===== config.mk =====
export PLATFORM = asap7
export DESIGN_NAME = mult_hilo_ctrl
export DESIGN_NICKNAME = d
export VERILOG_FILES = /design/src/rtl/mult_hilo_ctrl.sv
export SDC_FILE = /design/constraint.sdc
export NUM_CORES = 1
export LEC_CHECK = 0
export ABC_AREA = 1
export BUFFER_PORTS_ARGS = -buffer_cell BUFx4_ASAP7_75t_R
export CAP_MARGIN = 10
export CORE_MARGIN = 2.5
export CORE_UTILIZATION = 31
export CORNER = WC
export CTS_BUF_LIST = BUFx4_ASAP7_75t_R BUFx8_ASAP7_75t_R BUFx16f_ASAP7_75t_R
export CTS_CLUSTER_DIAMETER = 40
export DETAILED_ROUTE_END_ITERATION = 10
export SLEW_MARGIN = 20
export SYNTH_ARGS = -nofsm -noshare
export SYNTH_HDL_FRONTEND = slang
export SYNTH_SLANG_ARGS = --single-unit

===== constraint.sdc =====
# times in ps, capacitances in fF
create_clock -name clk -period 460 [get_ports clk]
set_input_delay 92 -clock clk [delete_from_list [all_inputs] [get_ports clk]]
set_output_delay 92 -clock clk [all_outputs]
set_load 2 [all_outputs]

===== src/rtl/mult_hilo_ctrl.sv =====
// mult_hilo_ctrl: issue/writeback control around a fixed-latency signed multiplier array, owning HI/LO.
// Optional feature macro MULT_UNSIGNED_EN: MULTU via the signed array plus a HI correction adder.
module mult_hilo_ctrl #(
    parameter int MUL_LAT = 4,
    parameter int CNT_W   = 3
) (
    input  logic        clk,
    input  logic        rst_n,
    input  logic        req_valid,
    output logic        req_ready,
    input  logic [1:0]  req_op,
    input  logic [31:0] req_a,
    input  logic [31:0] req_b,
    output logic        mul_start,
    output logic [31:0] mul_in1,
    output logic [31:0] mul_in2,
    input  logic [63:0] mul_out,
    output logic [31:0] hi,
    output logic [31:0] lo,
    output logic        busy,
    output logic        done
);

    localparam logic [1:0]       OP_MTHI  = 2'b10;
    localparam logic [1:0]       OP_MTLO  = 2'b11;
    localparam logic [CNT_W-1:0] CNT_LAST = CNT_W'(MUL_LAT - 1);

    typedef enum logic [1:0] {
        ST_IDLE    = 2'd0,
        ST_RUN     = 2'd1,
        ST_CAPTURE = 2'd2
    } state_t;

    state_t           state;
    state_t           state_nxt;
    logic [CNT_W-1:0] cnt;
    logic             acc_mul;
    logic             acc_mthi;
    logic             acc_mtlo;
    logic [31:0]      res_hi;
    logic [31:0]      res_lo;

`ifdef MULT_UNSIGNED_EN
    logic op_unsigned;

    // Reinterpreting a signed product as unsigned only disturbs the upper word:
    // each negative operand contributes 2**32 times the other operand.
    function automatic logic [31:0] unsigned_hi_fix(input logic [31:0] p_hi,
                                                    input logic [31:0] a,
                                                    input logic [31:0] b);
        logic [31:0] add_a;
        logic [31:0] add_b;
        add_a = a[31] ? b : 32'h0;
        add_b = b[31] ? a : 32'h0;
        return p_hi + add_a + add_b;
    endfunction
`endif

    always_ff @(posedge clk or negedge rst_n) begin
        if (!rst_n) begin
            state <= ST_IDLE;
        end else begin
            state <= state_nxt;
        end
    end

    always_comb begin
        state_nxt = state;
        case (state)
            ST_IDLE:    if (acc_mul) state_nxt = ST_RUN;
            ST_RUN:     if (cnt == CNT_LAST) state_nxt = ST_CAPTURE;
            ST_CAPTURE: state_nxt = ST_IDLE;
            default:    state_nxt = ST_IDLE;
        endcase
    end

    // Ready depends on state alone so the requester never sees a comb loop through req_valid.
    always_comb begin
        req_ready = (state == ST_IDLE);
        acc_mul   = req_ready & req_valid & ~req_op[1];
        acc_mthi  = req_ready & req_valid & (req_op == OP_MTHI);
        acc_mtlo  = req_ready & req_valid & (req_op == OP_MTLO);
    end

    always_ff @(posedge clk or negedge rst_n) begin
        if (!rst_n) begin
            cnt       <= '0;
            busy      <= 1'b0;
            mul_start <= 1'b0;
            done      <= 1'b0;
        end else begin
            busy      <= (state_nxt == ST_RUN);
            mul_start <= (state_nxt == ST_RUN);
            done      <= (state == ST_CAPTURE);
            if (acc_mul) begin
                cnt <= '0;
            end else if (state == ST_RUN) begin
                cnt <= cnt + CNT_W'(1);
            end
        end
    end

    // Operands move only on acceptance so the array sees them stable for the full latency.
    always_ff @(posedge clk or negedge rst_n) begin
        if (!rst_n) begin
            mul_in1 <= 32'h0;
            mul_in2 <= 32'h0;
        end else if (acc_mul) begin
            mul_in1 <= req_a;
            mul_in2 <= req_b;
        end
    end

`ifdef MULT_UNSIGNED_EN
    always_ff @(posedge clk or negedge rst_n) begin
        if (!rst_n) begin
            op_unsigned <= 1'b0;
        end else if (acc_mul) begin
            op_unsigned <= req_op[0];
        end
    end

    always_comb begin
        res_lo = mul_out[31:0];
        res_hi = op_unsigned ? unsigned_hi_fix(mul_out[63:32], mul_in1, mul_in2)
                             : mul_out[63:32];
    end
`else
    always_comb begin
        res_lo = mul_out[31:0];
        res_hi = mul_out[63:32];
    end
`endif

    always_ff @(posedge clk or negedge rst_n) begin
        if (!rst_n) begin
            hi <= 32'h0;
            lo <= 32'h0;
        end else if (state == ST_CAPTURE) begin
            hi <= res_hi;
            lo <= res_lo;
        end else begin
            if (acc_mthi) hi <= req_a;
            if (acc_mtlo) lo <= req_a;
        end
    end

endmodule


**Yosys cells after proc, flatten, opt, wreduce, memory -nomap -nowiden**

Cells that the tools add are included.

- Add/subtract/negate cells: 1
- Equal/unequal tests: 6
- Muxes and demuxes: 9
- Bitwise operators: 5
- Reductions and logical operators: 4

Operators with widths:

| kind | number |
|---|---|
| two-way mux 32 bit | 4 |
| == test 2 bit (second input constant) | 3 |
| two-way mux 3 bit | 2 |
| nonzero test 2 bit | 3 |
| bitwise AND 1 bit | 4 |
| == test 2 x 1 -> 1 bit (second input constant) | 2 |
| two-way mux 2 bit | 2 |
| case mux 2 bit (2 select lines) | 1 |
| adder 3 x 1 -> 3 bit (second input constant) | 1 |
| == test 3 x 2 -> 1 bit (second input constant) | 1 |
| zero test 2 bit | 1 |
| NOT 1 bit | 1 |

- Register bits after elaboration: 135
- Input bits: 133
- Output and inout port bits: 132
- Word-level logic and storage cells: 33

**Logic depth before layout (Yosys ltp)**

Gate-level depths: netlist of the first run.

- Depth after elaboration: 6
- Gate-level depth with buffers: 9
- Mapped depth without buffers: 6

**Worst setup path after synthesis of the first run**

No wires, ideal clock.

- Kind: register to register
- Start: register state[1]
- End: register hi[31]
- Library setup time: 35.3 ps
- Data arrival time: 355.5 ps
- Data required time: 424.7 ps
- Path slack: 69.2 ps
- Stages on the path, launching flop included: 7
- Buffers on the path: 1
- Period minus slack after synthesis: 390.8 ps
- Cells stage by stage: DFFASRHQNx1 NAND2x1 NOR2x1 AOI21x1 BUFx6f NAND2x1 NAND2x2

- Longest elaborated chain between the ends: 4
- Elaborated cells on any way between the ends: 6
- Classes of those cells: eq/ne (1); mux (1); bitwise (2); reduce/logical (2)

RTL lines:

| item | line | text |
|---|---|---|
| from (decl) | 34 | `state_t state;` |
| from (signal assigned) | 63 | `state <= state_nxt;` |
| zero test 2 bit | 79 | `req_ready = (state == ST_IDLE);` |
| bitwise AND 1 bit (2 in a row) | 81 | `acc_mthi = req_ready & req_valid & (req_op == OP_MTHI);` |
| nonzero test 2 bit (no source line) | - |  |
| to (signal assigned) | 140 | `hi <= res_hi;` |
| to (signal assigned) | 143 | `if (acc_mthi) hi <= req_a;` |
| to (decl) | 18 | `output logic [31:0] hi,` |

Parallel ways exist; a longest one is shown, timed or not.
A chain may end at the register's enable or synchronous reset.

==> results of run 1 <==
==> path summary, 6_finish.rpt <==
kind / from / to / slack [ps] / cells after the start
worst max-delay path: state[0] / mul_start / 15 / 3
worst min-delay path: mul_out[62] / hi[30] / 6 / 5
worst max register to register: state[0] / mul_in1[23] / 25 / 7
worst min register to register: mul_in1[2] / mul_in1[2] / 81 / 1
max in group asynchronous: rst_n / mul_in1[7] / 376 / 4
min in group asynchronous: rst_n / hi[5] / 9 / 4
==> placed cells by master (no fill, tap or decap) <==
master,instances
AND2x2,1
AND3x1,1
AOI21x1,3
BUFx16f,16
BUFx2,175
BUFx3,2
BUFx4,261
BUFx4f,1
BUFx5,4
BUFx6f,12
BUFx8,5
DFFASRHQNx1,134
INVx1,138
INVx2,1
INVx3,7
INVx4,2
INVx5,2
INVx6,1
NAND2x1,367
NAND2x2,55
NAND3x2,1
NOR2x1,6
NOR2x2,2
NOR3x1,2
OAI21x1,67
OAI22x1,1
TIEHIx1,134
==> flip-flops by register name, indices dropped and copies added (netlist names) <==
| signal | flops |
|---|---|
| cnt | 3 |
| lo | 32 |
| mul_in2 | 32 |
| hi | 32 |
| mul_in1 | 32 |
| done | 1 |
| state | 2 |
==> worst min-delay path: stages <==
cell	delay [ps]
BUFx4	34
NAND2x1	17
NAND2x1	13
NAND2x1	20
NAND2x2	14
==> per-stage QoR <==
step	power (mW)	util [%]	instances	hold slack [ps]	instance area, µm²
detailed placement	1.40	41.4	1339	81.9	146
global route	1.85	46.8	1539	0.0530	166
global placement	1.39	41.4	1339	81.2	146
finish	1.76	46.8	1539	5.88	166
floorplan	1.08	-	952	63.8	118
CTS	1.79	46.5	1528	0.00969	165
==> cells by family (layout without fill, tap and decap cells) <==
| logic type | after synthesis | in the layout | synth area share (%) |
|---|---|---|---|
| DFF | 134 | 134 | 45.1 |
| and+or+nand+nor | 435 | 435 | 37.1 |
| buffers and inverters | 178 | 627 | 10.4 |
| other | 1 | 134 | 0.0388 |
| AOI/OAI and AO/OA | 71 | 71 | 7.38 |
==> layout make-up <==
class | instances | area (µm²) | area share [%]
Multi-Input combinational cell | 506 | 50.0 | 30.2
Clock inverter | 11 | 0.889 | 0.537
Timing Repair Buffer | 455 | 42.0 | 25.3
Clock buffer | 21 | 5.93 | 3.58
Inverter | 140 | 6.21 | 3.75
Tap cell | 138 | 4.02 | 2.43
Tie cell | 134 | 5.86 | 3.54
Sequential cell | 134 | 50.8 | 30.7
==> routing by layer <==
metal	vias to the layer above	GRT usage, %	part of all wire (%)
M7	-	0	0
M6	0	0	0
M5	0	3.54	7.8
M4	159	4.92	14
M3	456	11.7	42
M2	4592	13.6	36
M1	3368	-	-
==> power groups by stage <==
stage                     clock network, mW  logic, mW  registers, mW
final                                 0.361      0.868          0.533
after global routing                  0.380      0.926          0.542
after CTS                             0.369      0.885          0.534
after detailed placement                  0      0.855          0.541
after global placement                    0      0.852          0.541
after floorplan                           0      0.549          0.531
==> what timing repair did <==
action / CTS / global route
pin swaps: 1 / 1
endpoints found under the setup margin: 3 / 3
hold endpoints to repair: 137 / 11
setup buffers: 4 / 0
hold buffers: 153 / 11
==> summary.txt, run 1 <==
Pwr
  • Sequential power share: 30.3%
  • Switching power: 662 µW
  • Sw Share: 37.6%
  • Internal power: 1.10 mW
  • PwrDens: 10600 nW/µm²
  • P_leak: 1690 nW
  • Clock share of power: 20.5%
  • Combinational power share: 49.3%
  • Worst vdd ir: 3.19 mV

Routing
  • Total Wirelength: 3.20 mm
  • Via density: 5.57
  • Mean routed wirelength per cell: 2.08 µm
  • Starting DRC count in detailed routing: 136
  • M3 wire len: 1.35 mm
  • Residual DRC count: 0
  • Via count: 8575
  • Remaining antenna violation count: 0
  • WL M2: 1.15 mm
  • First-pass DRT Iterations: 4
  • Routed wl M4: 446 µm

Final layout
  • Share of cells above drive strength 1: 39.1%
  • Area grow syn2layout: 47.2%
  • Antenna diodes: 0
  • Fillcell total: 1785
  • Final net count: 1521

Timing
  • Post-layout min period: 445 ps
  • Sum Neg Setup Slack: 0 ps
  • Max-slew headroom: 50.2%
  • Final-report hold violation count: 0
  • Unrepaired setup endpoints after global routing: true
  • Final setup vio count: 0
  • Final worst-path cycle share: 96.8%
  • Worst Max-Slew Pin Slew: 159 ps
  • Pins Over Slew Limit: 0
  • Worst setup margin: 14.9 ps
  • Max Clk Rate: 2250 MHz
  • Clock skew: 10.8 ps

Place
  • Final HPWL DP: 2.46 mm
  • DP Worst Slack: 38.8 ps
  • PortBufs: 264
  • Routability cong.: 0.549

Critical path
  • Crit Path Class: reg2out
  • Worst setup EP type: output pin
  • Max incr delay on CP: 103 ps
  • CP max FO: 4
  • CP max stage cell: DFFASRHQNx1
  • Crit path cell chain: BUFx3 > INVx5 > BUFx6f
  • Crit path max-delay family: flip-flops
  • CP Launch Type: flop
  • WP buf/inv: 3
  • CP required: 368 ps
  • CP arrival: 353 ps

Synth
  • Main flop type after synthesis: DFFASRHQNx1
  • Cell variety after synth: 20
  • Synth top area share: 45.1%
  • Mapped Area: 113 µm²
  • Synth warn: 1
  • FFs w/ async S/R, synth: 100%
  • Post-Syn Area per Cell: 0.138 µm²
  • Top cell type by total area after synthesis: DFFASRHQNx1
  • Post-synth top cells: NAND2x1 (367), INVx1 (138), DFFASRHQNx1 (134)
  • Sequential area share after synthesis: 45.1%
  • Synthesized instance count: 819
  • Yosys reg bits: 134
  • Most frequent cell after synthesis: NAND2x1
  • Top cells by area, synth: DFFASRHQNx1 (45%), NAND2x1 (29%), NAND2x2 (7.1%)

Die
  • Starting density of the core: 31.8%
  • Die X: 24.1 µm
  • Num rows: 69
  • Core ar.: 354 µm²
  • I/O pin cnt: 265
  • Die Ht: 24.1 µm
  • Die footprint: 579 µm²

Clock network
  • H-Tree Level Count: 4
  • Reg clk slew, reported paths: 21 ps
  • CTS max path bufs: 2
  • Cts bufs inserted: 17
  • CTS sink count: 134
  • Clock latency on the worst-skew pair: 160 ps
  • CTS tree: done
  • CTS root buf: BUFx4

Flow run
  • Max-Cap Viols: 0

Global routing
  • Global-route wire length before repair: 4.88 mm
  • Vias in the first global route: 8370
  • Largest net degree at the start of global routing: 48
  • Total grt overflow: 0
  • Total GRT Usage: 6.79%

Min path
  • Hold WC Path Type: in2reg

Status
  • Status: complete, no violations
(Power assumes the default switching activity.)
==> run 2, diff against run 1 <==
--- a/config.mk
+++ b/config.mk
@@ -12,7 +12,7 @@
 export CORE_UTILIZATION = 31
 export CORNER = WC
 export CTS_BUF_LIST = BUFx4_ASAP7_75t_R BUFx8_ASAP7_75t_R BUFx16f_ASAP7_75t_R
-export CTS_CLUSTER_DIAMETER = 40
+export CTS_CLUSTER_DIAMETER = 20
 export DETAILED_ROUTE_END_ITERATION = 10
 export SLEW_MARGIN = 20
 export SYNTH_ARGS = -nofsm -noshare
==> constraint.sdc (replaced) <==
# times in ps, capacitances in fF
create_clock -name clk -period 557 [get_ports clk]
set_input_delay 111.4 -clock clk [delete_from_list [all_inputs] [get_ports clk]]
set_output_delay 111.4 -clock clk [all_outputs]
set_load 2 [all_outputs]
==> summary.txt, run 2 (synthesized netlist as in run 1, its figures left out) <==
Global routing
  • Total GRT Usage: 6.74%
  • Vias in the first global route: 7797
  • Total grt overflow: 0
  • Global-route wire length before repair: 4.79 mm
  • Largest net degree at the start of global routing: 66

Pwr
  • Power, Total: 1.44 mW
  • PwrDens: 9120 nW/µm²
  • P_leak: 1570 nW
  • Worst vdd ir: 2.92 mV

Final layout
  • Share of cells above drive strength 1: 34.3%
  • Final net count: 1419
  • Antenna diodes: 0
  • Area grow syn2layout: 40.0%
  • Most frequent cells in the layout: NAND2x1 (367), BUFx4 (265), INVx1 (138)
  • Final core occ: 44.5%
  • Most common cell after layout, fill and taps aside: NAND2x1

Min path
  • Hold WC Path Type: in2async

Critical path
  • Crit path cell chain: NAND2x1 > INVx1 > BUFx4
  • WP buf/inv: 2
  • Reg2Reg Capture Point: mul_in1[6]
  • CP arrival: 406 ps
  • Max incr delay on CP: 129 ps
  • CP max FO: 4
  • CP max stage cell: DFFASRHQNx1
  • Reg-to-Reg Start: state[0]
  • CP required: 446 ps
  • Reg2reg setup slack: 74 ps
  • R2r worst-path depth: 6
  • CP Launch Type: flop
  • Crit Path Class: reg2out
  • Crit path max-delay family: flip-flops
  • Worst setup EP type: output pin

Clock network
  • Cts bufs inserted: 17
  • CTS tree: done
  • CTS sink count: 134
  • Clock latency on the worst-skew pair: 159 ps
  • H-Tree Level Count: 4
  • Reg clk slew, reported paths: 22 ps
  • CTS root buf: BUFx4
  • CTS max path bufs: 2

Die
  • Starting density of the core: 31.8%
  • Die footprint: 579 µm²
  • Die Ht: 24.1 µm
  • Num rows: 69
  • Core ar.: 354 µm²
  • Die X: 24.1 µm
  • I/O pin cnt: 265

Timing
  • Post-layout min period: 517 ps
  • Worst setup margin: 39.8 ps
  • Final setup vio count: 0
  • Worst hold slack: 6.79 ps
  • Pins Over Slew Limit: 0
  • Max-slew headroom: 29.2%
  • Worst Max-Slew Pin Slew: 227 ps
  • Unrepaired setup endpoints after global routing: false
  • Clock skew: 10.4 ps
  • Final-report hold violation count: 0
  • Max Clk Rate: 1930 MHz
  • Final worst-path cycle share: 92.9%
  • Sum Neg Setup Slack: 0 ps

Flow run
  • Max-Cap Viols: 0

Routing
  • Via density: 5.69
  • Starting DRC count in detailed routing: 164
  • Residual DRC count: 0
  • Mean routed wirelength per cell: 2.21 µm
  • First-pass DRT Iterations: 4
  • WL M2: 1.21 mm
  • M3 wire len: 1.29 mm
  • Total Wirelength: 3.18 mm
  • Routed wl M4: 408 µm
  • Remaining antenna violation count: 0
  • Via count: 8171

Status
  • Status: complete, no violations

Place
  • Routability cong.: 0.546
  • DP Worst Slack: 104 ps
  • Final HPWL DP: 2.47 mm
  • PortBufs: 264
## run 2: area by class of cell
cell class | count | area (µm²)
multi-input combinational | 506 | 50.0
sequential | 134 | 50.8
clock buffer | 21 | 5.86
fill | 1808 | 196
tie | 134 | 5.86
inverter | 140 | 6.21
tap | 138 | 4.02
timing repair buffer | 353 | 34.0
clock inverter | 11 | 0.904
## run 2: how the worst max path moves through the flow
stage / depth (start not counted) / to / start / slack, ps
global route: 3 / req_ready / state[0] / 20
finish: 3 / req_ready / state[0] / 40
detailed placement: 7 / hi[27] / state[0] / 104
CTS: 3 / req_ready / state[0] / 5
global placement: 7 / lo[6] / req_op[1] / 108
floorplan: 6 / hi[31] / state[1] / 166
## run 2: per-stage QoR
stage / area, µm² / cells
6_report: 158 / 1437
5_1_grt: 158 / 1437
4_1_cts: 157 / 1433
3_5_place_dp: 146 / 1333
3_3_place_gp: 146 / 1333
2_1_floorplan: 118 / 952
## run 2: where the power goes
part | total (mW) | leakage [nW] | internal [mW] | switching (mW)
Clock | 0.296 | 140 | 0.189 | 0.108
Sequential | 0.441 | 312 | 0.383 | 0.0586
Combinational | 0.700 | 1120 | 0.321 | 0.378
## run 2: tightest hold or removal path, cell delays in order
cell and delay [ps]:
BUFx2 20, BUFx6f 25, BUFx6f 52
## run 2: per-layer routing
metal,share of wire (%),vias up,global-route usage [%]
M4,13,165,4.74
M1,-,3164,-
M6,0,0,0
M7,0,-,0
M2,38,4386,14.1
M5,8.7,0,3.59
M3,40,456,11.3
## run 2: repair_timing
item / 4_1_cts / 5_1_grt
setup buffers: 0 / 4
hold buffers: 68 / 0
endpoints found under the setup margin: 0 / 1
hold endpoints to repair: 115 / 0
==> run 3, diff against run 2 <==
--- a/config.mk
+++ b/config.mk
@@ -5,7 +5,6 @@
 export SDC_FILE = /design/constraint.sdc
 export NUM_CORES = 1
 export LEC_CHECK = 0
-export ABC_AREA = 1
 export BUFFER_PORTS_ARGS = -buffer_cell BUFx4_ASAP7_75t_R
 export CAP_MARGIN = 10
 export CORE_MARGIN = 2.5
==> summary.txt, run 3 <==
Status
  • Status: complete, no violations

Final layout
  • Final net count: 1241
  • Share of cells above drive strength 1: 49.4%
  • Register area: 50.8 µm²
  • Fin cells: 1251
  • Area grow syn2layout: 43.6%
  • Antenna diodes: 0
  • Fillcell total: 1614
  • Most frequent cells in the layout: BUFx4 (264), DFFASRHQNx1 (134), TIEHIx1 (134)
  • Fin area: 141 µm²
  • Most common cell after layout, fill and taps aside: BUFx4
  • Multi-input logic area: 36.7 µm²
  • Final core occ: 45.3%

Place
  • Placed insts: 1184
  • DP Area: 131 µm²
  • DP Worst Slack: 123 ps
  • PortBufs: 264
  • Routability cong.: 0.548
  • Final HPWL DP: 2.32 mm

Timing
  • Clock skew: 10.7 ps
  • Max Clk Rate: 1930 MHz
  • Worst setup margin: 38.5 ps
  • Final setup vio count: 0
  • Max-slew headroom: 34.8%
  • Pins Over Slew Limit: 0
  • Sum Neg Setup Slack: 0 ps
  • Worst hold slack: 3.73 ps
  • Post-layout min period: 518 ps
  • Worst Max-Slew Pin Slew: 209 ps
  • Unrepaired setup endpoints after global routing: false
  • Final-report hold violation count: 0
  • Final worst-path cycle share: 93.1%

Pwr
  • PwrDens: 9860 nW/µm²
  • P_leak: 1530 nW
  • Power, Total: 1.39 mW
  • Worst vdd ir: 2.76 mV

Routing
  • First-pass DRT Iterations: 4
  • Via density: 6.18
  • Starting DRC count in detailed routing: 143
  • Remaining antenna violation count: 0
  • Total Wirelength: 3.06 mm
  • Via count: 7725
  • Residual DRC count: 0
  • Mean routed wirelength per cell: 2.44 µm

Global routing
  • Global-route wire length before repair: 4.54 mm
  • Vias in the first global route: 7273
  • Total grt overflow: 0
  • Total GRT Usage: 7.05%
  • Largest net degree at the start of global routing: 77

Synth
  • Post-synth top cells: DFFASRHQNx1 (134), INVx1 (133), OA21x2 (98)
  • Top cell type by total area after synthesis: DFFASRHQNx1
  • Sequential area share after synthesis: 51.7%
  • Top cells by area, synth: DFFASRHQNx1 (52%), OA21x2 (10%), AOI21x1 (7.7%)
  • Post-Syn Area per Cell: 0.142 µm²
  • Synth warn: 1
  • Mapped Area: 98.3 µm²
  • Main flop type after synthesis: DFFASRHQNx1
  • Most frequent cell after synthesis: DFFASRHQNx1
  • FFs w/ async S/R, synth: 100%
  • Synth top area share: 51.7%
  • Cell variety after synth: 23
  • Synthesized instance count: 690
  • Yosys reg bits: 134

Clock network
  • H-Tree Level Count: 4
  • CTS tree: done
  • Reg clk slew, reported paths: 22 ps
  • Setup bufs post-CTS: 0
  • CTS max path bufs: 2
  • Clock latency on the worst-skew pair: 157 ps
  • Cts bufs inserted: 17
  • CTS root buf: BUFx4
  • CTS sink count: 134

Critical path
  • Stages on the worst setup path: 2
  • Crit Path Class: reg2out
  • CP Launch Type: flop
  • CP max stage cell: DFFASRHQNx1
  • CP arrival: 407 ps
  • Worst setup EP type: output pin
  • Max incr delay on CP: 135 ps
  • CP max FO: 13
  • Crit path max-delay family: flip-flops
  • Crit path cell chain: INVx3 > BUFx4
  • CP required: 446 ps
  • R2r worst-path depth: 5
  • WP buf/inv: 2

Die
  • Num rows: 65
  • Die Ht: 22.8 µm
  • Die X: 22.8 µm
  • Core ar.: 312 µm²
  • Starting density of the core: 31.5%
  • Die footprint: 520 µm²
  • I/O pin cnt: 265

Min path
  • Hold WC Path Type: in2async

Flow run
  • Max-Cap Viols: 0
[run 3: cell types whose count changed in the layout (fill, tap and decap cells not counted), sizes merged, moves of 62 or more]
cell,before,now
NAND2,422,35
AND2,1,66
OA21,0,98
OAI21,67,2
AO21,0,96
AOI21,3,65
[run 3: routing by layer]
| layer | up-vias | GRT usage, % | routed length, µm |
|---|---|---|---|
| M4 | 153 | 5.16 | 445 |
| M7 | - | 0 | 0 |
| M1 | 2871 | - | - |
| M3 | 514 | 11.9 | 1230 |
| M6 | 2 | 0 | 0 |
| M2 | 4183 | 14.7 | 1160 |
| M5 | 2 | 3.35 | 220 |
[run 3: final cells by class]
class / count / area share (%)
inverters: 135 / 4.23
clock inverters: 12 / 0.661
well taps: 130 / 2.69
clock buffers: 20 / 4.08
flip-flops and latches: 134 / 36.0
multi-input cells: 373 / 26.0
tie cells: 134 / 4.15
repair buffers: 313 / 22.2
[run 3: timing repair]
action | in CTS | in global routing
endpoints found under the hold margin | 105 | 1
hold buffers | 32 | 1
resized for setup | 0 | 0
[run 3: worst reg2reg max path, stage by stage, from the launching register on]
cell         delay, ps
DFFASRHQNx1        131
AND2x4              50
AND3x2              43
BUFx3               79
AND2x2              83
AO21x2              25
[run 3: final timing paths]
kind                           start           to  slack, ps
max                         state[0]    mul_start         39
min                            rst_n  mul_in2[20]          4
max reg2reg                 state[0]  mul_in1[15]        109
min reg2reg                    hi[3]        hi[3]        102
max in group asynchronous      rst_n       hi[25]        386
min in group clk           req_b[11]  mul_in2[11]         17
[run 3: kinds of logic (layout without fill, tap and decap cells)]
logic type	count (synthesis)	after routing	share of synthesized area, %
compound gates	261	261	27.3
buf+inv	182	480	10.9
flops	134	134	51.7
simple gates	112	112	10.1
other cells	1	134	0.0445
[run 3: report_power, final]
part	internal [mW]	switching (mW)	leakage [nW]	total [mW]
Sequential	0.385	0.0525	333	0.438
Clock	0.186	0.106	139	0.292
Combinational	0.355	0.306	1050	0.662
Total	0.926	0.465	1530	1.39
